--- src/rtl/apb_led_pwm.sv ---
// APB3 multi-channel LED controller: per-channel off/PWM/blink/on modes, a shared
// prescaler and blink timer, and duty values double-buffered once per PWM period.
module apb_led_pwm #(
   parameter int NUM_LEDS      = 8,
   parameter int PWM_BITS      = 8,
   parameter int PRESCALE_BITS = 16
) (
   input  logic                PCLK,
   input  logic                PRESERN,
   input  logic                PSEL,
   input  logic                PENABLE,
   input  logic                PWRITE,
   input  logic [31:0]         PADDR,
   input  logic [31:0]         PWDATA,
   output logic [31:0]         PRDATA,
   output logic                PREADY,
   output logic                PSLVERR,
   output logic [NUM_LEDS-1:0] LED
);

   localparam logic [5:0] IDX_CTRL     = 6'd0;
   localparam logic [5:0] IDX_PRESCALE = 6'd1;
   localparam logic [5:0] IDX_MODE     = 6'd2;
   localparam logic [5:0] IDX_BLINK    = 6'd3;
   localparam logic [5:0] IDX_STATUS   = 6'd4;
   localparam logic [5:0] IDX_DUTY0    = 6'd8;

   logic [1:0]               ctrl_q;
   logic [PRESCALE_BITS-1:0] prescale_q;
   logic [2*NUM_LEDS-1:0]    mode_q;
   logic [15:0]              blink_q;
   logic [PWM_BITS-1:0]      duty_q   [NUM_LEDS];
   logic [PWM_BITS-1:0]      shadow_q [NUM_LEDS];

   logic [PRESCALE_BITS-1:0] presc_cnt_q, presc_cnt_d;
   logic [PWM_BITS-1:0]      pwm_cnt_q, pwm_cnt_d;
   logic [15:0]              blink_cnt_q, blink_cnt_d;
   logic                     phase_q, phase_d;
   logic [NUM_LEDS-1:0]      led_q, led_d;

   logic [5:0]               idx_s;
   logic                     is_duty_s;
   logic                     mapped_s;
   logic                     wr_ok_s;
   logic                     wr_prescale_s;
   logic                     en_s;
   logic                     tick_s;
   logic                     wrap_s;
   logic [NUM_LEDS-1:0]      raw_s;
   logic [NUM_LEDS-1:0]      ch_s;
   logic [31:0]              rdata_s;
   logic                     unused_s;

   assign idx_s    = PADDR[7:2];
   assign unused_s = ^{PADDR[31:8], PADDR[1:0], PWDATA};

   // Address decode: fixed registers plus one DUTY slot per implemented channel.
   always_comb begin
      is_duty_s = 1'b0;
      for (int i = 0; i < NUM_LEDS; i++) begin
         is_duty_s = is_duty_s | (idx_s == IDX_DUTY0 + 6'(i));
      end
      case (idx_s)
         IDX_CTRL, IDX_PRESCALE, IDX_MODE, IDX_BLINK, IDX_STATUS: mapped_s = 1'b1;
         default:                                                 mapped_s = is_duty_s;
      endcase
   end

   assign wr_ok_s       = PSEL & PENABLE & PWRITE & mapped_s & (idx_s != IDX_STATUS);
   assign wr_prescale_s = wr_ok_s & (idx_s == IDX_PRESCALE);

   // Read mux; unmapped addresses and unused bits fall through as zero.
   always_comb begin
      rdata_s = 32'd0;
      case (idx_s)
         IDX_CTRL:     rdata_s[1:0]               = ctrl_q;
         IDX_PRESCALE: rdata_s[PRESCALE_BITS-1:0] = prescale_q;
         IDX_MODE:     rdata_s[2*NUM_LEDS-1:0]    = mode_q;
         IDX_BLINK:    rdata_s[15:0]              = blink_q;
         IDX_STATUS: begin
            rdata_s[PWM_BITS-1:0] = pwm_cnt_q;
            rdata_s[16]           = phase_q;
         end
         default: begin
            for (int i = 0; i < NUM_LEDS; i++) begin
               rdata_s[PWM_BITS-1:0] = rdata_s[PWM_BITS-1:0] |
                  ((idx_s == IDX_DUTY0 + 6'(i)) ? duty_q[i] : {PWM_BITS{1'b0}});
            end
         end
      endcase
   end

   assign PRDATA  = (PSEL && !PWRITE) ? rdata_s : 32'd0;
   assign PREADY  = 1'b1;
   assign PSLVERR = PSEL & PENABLE & (~mapped_s | (PWRITE & (idx_s == IDX_STATUS)));

   assign en_s   = ctrl_q[0];
   assign tick_s = en_s && (presc_cnt_q == prescale_q);
   assign wrap_s = tick_s && (pwm_cnt_q == {PWM_BITS{1'b1}});

   // Timebase next state: everything sits at zero while disabled.
   always_comb begin
      presc_cnt_d = {PRESCALE_BITS{1'b0}};
      pwm_cnt_d   = {PWM_BITS{1'b0}};
      blink_cnt_d = 16'd0;
      phase_d     = 1'b0;
      if (en_s) begin
         if (tick_s || wr_prescale_s) begin
            presc_cnt_d = {PRESCALE_BITS{1'b0}};
         end else begin
            presc_cnt_d = presc_cnt_q + PRESCALE_BITS'(1);
         end
         if (tick_s) begin
            pwm_cnt_d = pwm_cnt_q + PWM_BITS'(1);
         end else begin
            pwm_cnt_d = pwm_cnt_q;
         end
         if (!wrap_s) begin
            blink_cnt_d = blink_cnt_q;
            phase_d     = phase_q;
         end else if (blink_cnt_q == blink_q) begin
            blink_cnt_d = 16'd0;
            phase_d     = ~phase_q;
         end else begin
            blink_cnt_d = blink_cnt_q + 16'd1;
            phase_d     = phase_q;
         end
      end else begin
         phase_d = 1'b0;
      end
   end

   // Per-channel mode selection and output polarity.
   always_comb begin
      raw_s = {NUM_LEDS{1'b0}};
      ch_s  = {NUM_LEDS{1'b0}};
      led_d = {NUM_LEDS{1'b0}};
      for (int i = 0; i < NUM_LEDS; i++) begin
         raw_s[i] = (pwm_cnt_q < shadow_q[i]);
         case (mode_q[2*i +: 2])
            2'b00:   ch_s[i] = 1'b0;
            2'b01:   ch_s[i] = raw_s[i];
            2'b10:   ch_s[i] = raw_s[i] & phase_q;
            default: ch_s[i] = 1'b1;
         endcase
         led_d[i] = ctrl_q[1] ^ (en_s & ch_s[i]);
      end
   end

   // Software-visible register file.
   always_ff @(posedge PCLK or negedge PRESERN) begin
      if (!PRESERN) begin
         ctrl_q     <= 2'b00;
         prescale_q <= {PRESCALE_BITS{1'b0}};
         mode_q     <= {(2*NUM_LEDS){1'b0}};
         blink_q    <= 16'd0;
         for (int i = 0; i < NUM_LEDS; i++) begin
            duty_q[i] <= {PWM_BITS{1'b0}};
         end
      end else begin
         if (wr_ok_s) begin
            case (idx_s)
               IDX_CTRL:     ctrl_q     <= PWDATA[1:0];
               IDX_PRESCALE: prescale_q <= PWDATA[PRESCALE_BITS-1:0];
               IDX_MODE:     mode_q     <= PWDATA[2*NUM_LEDS-1:0];
               IDX_BLINK:    blink_q    <= PWDATA[15:0];
               default:      ;
            endcase
         end
         for (int i = 0; i < NUM_LEDS; i++) begin
            if (wr_ok_s && (idx_s == IDX_DUTY0 + 6'(i))) begin
               duty_q[i] <= PWDATA[PWM_BITS-1:0];
            end
         end
      end
   end

   // Timebase, duty shadows (old DUTY wins on a coincident wrap) and LED register.
   always_ff @(posedge PCLK or negedge PRESERN) begin
      if (!PRESERN) begin
         presc_cnt_q <= {PRESCALE_BITS{1'b0}};
         pwm_cnt_q   <= {PWM_BITS{1'b0}};
         blink_cnt_q <= 16'd0;
         phase_q     <= 1'b0;
         led_q       <= {NUM_LEDS{1'b0}};
         for (int i = 0; i < NUM_LEDS; i++) begin
            shadow_q[i] <= {PWM_BITS{1'b0}};
         end
      end else begin
         presc_cnt_q <= presc_cnt_d;
         pwm_cnt_q   <= pwm_cnt_d;
         blink_cnt_q <= blink_cnt_d;
         phase_q     <= phase_d;
         led_q       <= led_d;
         for (int i = 0; i < NUM_LEDS; i++) begin
            if (!en_s || wrap_s) begin
               shadow_q[i] <= duty_q[i];
            end
         end
      end
   end

   assign LED = led_q;

endmodule
--- config.mk ---
export PLATFORM = asap7
export DESIGN_NAME = apb_led_pwm
export DESIGN_NICKNAME = d
export VERILOG_FILES = /design/src/rtl/apb_led_pwm.sv
export SDC_FILE = /design/constraint.sdc
export NUM_CORES = 1
export LEC_CHECK = 0
export BUFFER_PORTS_ARGS = -buffer_cell BUFx4_ASAP7_75t_R
export CORE_UTILIZATION = 45
export CORNER = BC
export CTS_BUF_LIST = BUFx8_ASAP7_75t_R
export DETAILED_ROUTE_END_ITERATION = 10
export RECOVER_POWER = 25
export SKIP_CTS_REPAIR_TIMING = 1
export SYNTH_ARGS = -nofsm -noshare
export SYNTH_HDL_FRONTEND = slang
export SYNTH_SLANG_ARGS = --single-unit
--- constraint.sdc ---
# times in ps, capacitances in fF
create_clock -name PCLK -period 600 [get_ports PCLK]
set_input_delay 150 -clock PCLK [delete_from_list [all_inputs] [get_ports PCLK]]
set_output_delay 150 -clock PCLK [all_outputs]
set_load 2 [all_outputs]
# Word level (Yosys, flattened, before mapping)
# Index checks and enable logic that the tools add are counted.
totals:
  reg_bits: 227
  output_inout_bits: 42
  wordCells: 181
op_classes:
  addsub: 3
  magnitude_cmp: 8
  n_eq_ne: 35
  n_mux: 32
  n_bitwise: 48
  reduce_logical: 30
op_table:
  columns: ["operator", "count"]
  rows:
  - ["$mux 16", 5]
  - ["$mux 8", 10]
  - ["$lt 8x8->1", 8]
  - ["$or 8x8->8", 7]
  - ["$eq 6x4->1 const B", 8]
  - ["$add 16x1->16 const B", 2]
  - ["$eq 16x16->1", 2]
  - ["$pmux 6 s5", 1]
  - ["$pmux 1 s3", 8]
  - ["$pmux 8 s3", 1]
  - ["$and 1x1->1", 23]
  - ["$mux 17", 1]
  - ["$eq 2x1->1 const B", 8]
  - ["$eq 2x2->1 const B", 8]
  - ["$logic_not 2->1", 8]
  - ["$eq 6x2->1 const B", 2]
  - ["$logic_and 1x1->1", 11]
  - ["$pmux 2 s5", 1]
  - ["$reduce_and 2->1", 5]
  - ["$add 8x1->8 const B", 1]
  - ["$eq 8x8->1 const B", 1]
  - ["$or 1x1->1", 8]
  - ["$xor 1x1->1", 8]
  - ["$eq 6x1->1 const B", 1]
  - ["other kinds (9)", 18]

# Longest topological paths before layout
# Gate-level depths: netlist of the first run.
logic_depth:
  ltp_word: 15
  ltp_mapped: 10

# Least setup slack after synthesis of the first run
# Ideal clock, no wire load.
synth_timing:
  path_type: "input to output"
  startpoint: "input port PADDR[4]"
  endpoint: "output port PRDATA[7]"
  arrival_time_ps: 319.3
  required_time_ps: 450.0
  path_slack_ps: 130.7
  cell_stages: 9
  path_buffers: 2
  path_cell_list: "INVx1 OR2x2 OR5x1 BUFx2 NAND2x1 BUFx2 OA211x2 INVx1 OA211x2"
synth_via:
  elab_chain_cells: 11
  word_cells_on_any_way: 30
  classes_between: "eq/ne: 12; mux: 10; bitwise: 7; reduce/logical: 1"
synth_lines:
  columns: ["item", "line_no", "rtl"]
  rows:
  - ["from (decl)", "13", "input logic [31:0] PADDR,"]
  - ["$eq 6x4->1", "87", "((idx_s == IDX_DUTY0 + 6'(i)) ? duty_q[i] : {PWM_BITS{1'b0}});"]
  - ["$mux 8", "87", null]
  - ["$or 8x8->8 (7 in series)", "86", "rdata_s[PWM_BITS-1:0] = rdata_s[PWM_BITS-1:0] |"]
  - ["$pmux 6 s5 *", "75", "case (idx_s)"]
  - ["$mux 17 *", "93", "assign PRDATA = (PSEL && !PWRITE) ? rdata_s : 32'd0;"]
  - ["to (decl)", "15", "output logic [31:0] PRDATA,"]
# Every way passes the cells marked *; elsewhere a longest branch is shown, timed or not.

# Worst setup path after layout of the first run
layout_timing:
  startpoint: "input port PADDR[4]"
  endpoint: "output port PRDATA[2]"
# The elaborated chain is that of the path after synthesis.

==> impl_metrics.tcl, run 1 <==
set metrics [dict create \
    max_slew.worst_pin.slew_ps 455 \
    arrival_ps 393 \
    cts_root_buffer "BUFx8" \
    crit_path_start_kind "input pin" \
    rr_worst_depth 5 \
    die_h_um 22.0 \
    synth_area_um2 180 \
    pwr-share-clk_pct 35.9 \
    seqPwrFrac_pct 42.3 \
    synth_area_leader_cell "DFFASRHQNx1" \
    use_m4_pct 3.41 \
    ir_drop_mv 2.11 \
    synth.top_cell.area_share_pct 47.7 \
    ys_async_sr_fraction_pct 100 \
    setup_viol 0 \
    fin_hold_ws_ps 42.5 \
    fin_skew_ps 4.77 \
    swShare_pct 28.9 \
    synth_cells 1212 \
    cts.clk_slew.worst_paths_ps 12 \
    grtUsageTotal_pct 10.9 \
    drc 0 \
    route.vias.total 12726 \
    dp_hpwl_um 3070 \
    p_sw_mw 0.396 \
    dpl_cell_area_um2 195 \
    maxSlewViolCount 107 \
    cp-startpoint "PADDR[4]" \
    cp-end-kind "output port" \
    drv_cap 1 \
    grt_max_degree 107 \
    start_util_pct 45.8 \
    grt_pass1_wl_um 6440 \
    synthToLayoutAreaGrowth_pct 11.9 \
    avgRoutedWirePerCell_um 2.75 \
    min_from "shadow_q[10]" \
    fin_crit_ps 543 \
    r2r-end "shadow_q[63]" \
    ys.flop_type "DFFASRHQNx1" \
    ys_ff_latch 227 \
    nets 1524 \
    overflow 0 \
    maxSlewHeadroom_pct -42.2 \
    routed_wl_um 4450 \
    rsz0062_at_grt "no" \
    status "finished with violations" \
    drt_iter0_markers 302 \
    intPower_mw 0.977 \
    port_buffers 52 \
    ys_seq_area_share_pct 47.7 \
    ioPinCount 111 \
    die_area_um2 485 \
    die_x_um 22.0 \
    insertion_delay_ps 65 \
    layout_common_cells "TIEHIx1 (228), DFFASRHQNx1 (227), AO21x1 (140), NOR2x1 (131), INVx1 (107)" \
    layout-drive-gt1-share_pct 23.9 \
    fmax_ghz 1.84 \
    finalCritPeriodShare_pct 90.6 \
    ant_nets 0 \
    numCtsBuffers 28 \
    min_path_type "reg -> reg" \
    clockBufferDepth 3 \
    cts_tree "built" \
    grt.m3_usage_pct 19.9 \
    rr_startpoint "ctrl_q[0]" \
    ys_types 39 \
    num_antenna_cells 0 \
    htreeDepth 1 \
    ys_warn_count 1 \
    viasPerCell 7.86 \
    cp.required_ps 450 \
    gp_congestion 0.592 \
    synth_area_leaders "DFFASRHQNx1 (48%), AO21x1 (6.8%), NOR2x1 (6.4%)" \
    cts.sinks 227 \
    p_per_area_nw_per_um2 6800 \
    core_area_um2 394 \
    gr-usage-m2_pct 28.5 \
    worstSetupEndpoint "PRDATA[2]" \
    num_rows 73 \
    path_max_fanout 14 \
    tns_ps 0 \
    violations "max-capacitance violations, max-slew violations" \
    layout_commonest_cell "TIEHIx1" \
    finalHoldViolations 0 \
    fill_cells 2090 \
    global_route.peak_usage_layer "M2" \
    syn_avg_cell_area_um2 0.149 \
    ff2ff_setup_slack_ps 226 \
    power.leakage_nw 109 \
    finalInstanceArea_um2 202 \
    first_pass_iters 4 \
    grt_pass1_vias 10680 \
    critPathKind "in -> out" \
    combPwrFrac_pct 21.8 \
]
## worst max-delay path: stages
cell	delay, ps
BUFx4	17
INVx1	9
OR2x2	20
OR5x1	56
NAND2x1	50
OA211x2	30
INVx1	6
OA211x2	27
BUFx4	21
## Yosys cell counts, types with 20 or more instances
| library cell | n |
|---|---|
| OA21x2 | 59 |
| AO21x1 | 140 |
| OR4x1 | 20 |
| AND3x1 | 40 |
| AND2x2 | 41 |
| OR3x1 | 23 |
| NAND2x1 | 85 |
| XOR2x2 | 36 |
| INVx1 | 98 |
| OAI22x1 | 31 |
| DFFASRHQNx1 | 227 |
| NOR2x1 | 131 |
| OA211x2 | 30 |
| AOI21x1 | 22 |
| BUFx2 | 86 |
## registers in the layout (all words and copies together) (netlist names)
register	flops
LED	8
duty_q	64
shadow_q	64
ctrl_q	2
blink_q	16
prescale_q	16
presc_cnt_q	16
mode_q	16
pwm_cnt_q	8
phase_q	1
blink_cnt_q	16
## metal layers
metal  share of wire [%]  wire length (um)
M2                    41              1810
M3                    45              1990
M4                    13               568
M5                   1.9                85
M6                     0                 0
M7                     0                 0
## logic make-up (layout without fill, tap and decap cells)
logic type	after synthesis	after routing	synth area share, %
and+or+nand+nor	387	387	19.3
xor gates and xnor gates	50	50	4.45
buffers and inverters	185	206	5.90
adders and majority gates	13	13	0.946
AOI/OAI and AO/OA	348	348	21.6
other	2	243	0.0485
DFF	227	227	47.7
## per-stage QoR
step	power [mW]	setup slack [ps]	util (%)	cells
2_1_floorplan	0.832	131	-	1453
3_3_place_gp	0.884	64.2	49.5	1571
3_5_place_dp	0.887	65.3	49.5	1571
4_1_cts	1.37	64.1	51.3	1620
5_1_grt	1.41	54.8	51.3	1620
6_report	1.37	56.7	51.3	1620
## worst min-delay path by stage
stage,to,cells after the start
finish,shadow_q[10],1
global route,shadow_q[2],1
CTS,shadow_q[6],1
detailed placement,shadow_q[6],1
global placement,shadow_q[6],1
floorplan,shadow_q[2],1
## cell type report
cell class / count / area [um^2] / share of cell area (%)
clock inverter: 12 / 0.583 / 0.289
clock buffer: 37 / 6.47 / 3.21
inverter: 98 / 4.29 / 2.12
tap: 146 / 4.26 / 2.11
tie: 243 / 10.6 / 5.26
sequential: 227 / 86.1 / 42.6
multi-input combinational: 798 / 83.6 / 41.4
timing repair buffer: 59 / 6.04 / 2.99
## power groups by stage
stage	Sequential [mW]	Clock [mW]	Combinational, mW
CTS	0.578	0.497	0.299
floorplan	0.580	0	0.252
global route	0.583	0.516	0.312
global placement	0.588	0	0.296
detailed placement	0.588	0	0.298
finish	0.580	0.493	0.300
No activity file was read; power rests on OpenSTA's default activity.
==> inputs of run 2 (changes only) <==
- clock period: 600 -> 530 ps (I/O delays scaled with it)
==> run 2 against run 1 <==
- the run still ends with max-capacitance violations, max-slew violations unresolved
- final area grew 0.30%
- first-iteration DRC count rose by 22%
- sequential cell count did not move
- register-to-register slack got worse by 45 ps
- count of clock-buffer cells in the layout shrank 1
- sequential share of layout area down 0.13 points
- sequential power is 13% higher
- final cell count increased by 0.56%
- non-clock buffer count increased by 9
- clock power up 11%
- critical endpoint is now PRDATA[4]
==> impl_metrics.tcl, run 2 (synthesized netlist as in run 1, its figures left out) <==
set metrics [dict create \
    fin_skew_ps 5.17 \
    violations "max-capacitance violations, max-slew violations" \
    max_slew.worst_pin.slew_ps 378 \
    swShare_pct 28.9 \
    pwr-share-clk_pct 35.6 \
    crit_buf_inv 4 \
    gp_congestion 0.582 \
    status "finished with violations" \
    insertion_delay_ps 65 \
    cts_tree "built" \
    fin_crit_ps 499 \
    ioPinCount 111 \
    ff2ff_setup_slack_ps 181 \
    cpPeakStageDelay_ps 52 \
    layout_commonest_cell "TIEHIx1" \
    crit_family "simple AND/OR/NAND/NOR gates" \
    drt_iter0_markers 367 \
    route.vias.total 12721 \
    fill_cells 2108 \
    combPwrFrac_pct 22.0 \
    grt_pass1_wl_um 6470 \
    top_regs "duty_q: 64 flops, shadow_q: 64 flops" \
    maxSlewHeadroom_pct -18.2 \
    dp_hpwl_um 3090 \
    die_area_um2 485 \
    first_pass_iters 4 \
    layout-drive-gt1-share_pct 24.4 \
    finalCritPeriodShare_pct 94.1 \
    arrival_ps 366 \
    avgRoutedWirePerCell_um 2.72 \
    core_area_um2 394 \
    fin_ws_ps 31.5 \
    num_rows 73 \
    rsz0062_at_grt "no" \
    hold_depth 1 \
    nets 1533 \
    maxSlewViolCount 98 \
    cts_root_buffer "BUFx8" \
    grt_max_degree 98 \
    cts.sinks 227 \
    grt_pass1_vias 10583 \
    p_sw_mw 0.446 \
    crit_chain "BUFx4 -> INVx1 -> OR2x2 -> OR5x1 -> NAND2x1 -> OA211x2 -> INVx1 -> OA211x2 -> BUFx4" \
    rr_worst_depth 5 \
    ir_drop_mv 2.48 \
    die_x_um 22.0 \
    synthToLayoutAreaGrowth_pct 12.3 \
    p_per_area_nw_per_um2 7620 \
    start_util_pct 45.8 \
    routed_wl_um 4440 \
    htreeDepth 1 \
    path_max_fanout 14 \
    rr_startpoint "ctrl_q[0]" \
    ant_nets 0 \
    numCtsBuffers 28 \
    cts.clk_slew.worst_paths_ps 13 \
    pre_cts_slack_ps 39.7 \
    r2r-end "shadow_q[2]" \
    setup_viol 0 \
    min_from "shadow_q[6]" \
    die_h_um 22.0 \
    hold_end "shadow_q[6]" \
    overflow 0 \
    finalHoldViolations 0 \
    slowest_stage "OR5x1" \
    drv_cap 1 \
    tns_ps 0 \
    seqPwrFrac_pct 42.5 \
    cp-end-kind "output port" \
    cp.required_ps 398 \
    crit_path_start_kind "input pin" \
    viasPerCell 7.81 \
    drc 0 \
    min_path_type "reg -> reg" \
    num_antenna_cells 0 \
    grtUsageTotal_pct 10.9 \
    layout_common_cells "TIEHIx1 (228), DFFASRHQNx1 (227), AO21x1 (140), NOR2x1 (131), INVx1 (107)" \
    power.leakage_nw 110 \
    clockBufferDepth 3 \
    critPathKind "in -> out" \
    intPower_mw 1.10 \
    port_buffers 52 \
    fmax_ghz 2.01 \
]
run 2: changes by cell type in the layout (fill, tap and decap cells not counted):
cell    change
BUFx6f      -1
BUFx2       -1
INVx2       +2
BUFx3      +11
INVx3       -1
BUFx8       -1
run 2: final cells by class:
type	instances	area (um^2)	area share, %
Clock inverter	13	0.627	0.310
Timing Repair Buffer	68	6.78	3.35
Clock buffer	36	6.30	3.11
Multi-Input combinational cell	798	83.6	41.3
Inverter	98	4.29	2.12
Tie cell	243	10.6	5.25
Sequential cell	227	86.1	42.5
Tap cell	146	4.26	2.10
run 2: worst max path at each step:
stage | startpoint | endpoint | slack [ps] | depth (start not counted)
after detailed placement | PADDR[4] | PRDATA[4] | 40 | 9
after global placement | PADDR[4] | PRDATA[5] | 41 | 9
after global routing | PADDR[4] | PRDATA[2] | 29 | 9
after floorplan | PADDR[4] | PRDATA[7] | 96 | 9
final | PADDR[4] | PRDATA[4] | 31 | 9
after CTS | PADDR[4] | PRDATA[4] | 39 | 9
run 2: power groups by stage:
stage               Sequential [mW]  Combinational (mW)  Clock [mW]
floorplan                     0.657               0.285           0
global placement              0.665               0.336           0
detailed placement            0.666               0.338           0
CTS                           0.654               0.339       0.556
global route                  0.659               0.355       0.576
finish                        0.655               0.339       0.549
run 2: metrics by stage:
| step | power, mW | util [%] | hold slack [ps] | area [um^2] | std cells |
|---|---|---|---|---|---|
| 2_1_floorplan | 0.942 | - | 39.2 | 191 | 1453 |
| 3_3_place_gp | 1.00 | 49.7 | 40.9 | 196 | 1580 |
| 3_5_place_dp | 1.00 | 49.7 | 41.2 | 196 | 1580 |
| 4_1_cts | 1.55 | 51.4 | 41.5 | 203 | 1629 |
| 5_1_grt | 1.59 | 51.4 | 43.2 | 203 | 1629 |
| 6_report | 1.54 | 51.4 | 41.6 | 203 | 1629 |
run 2: per-layer routing:
metal	routed length (um)	global-route usage, %
M2	1810	29.6
M3	1970	19.5
M4	567	3.09
M5	86	1.71
M6	2	0
M7	0	0
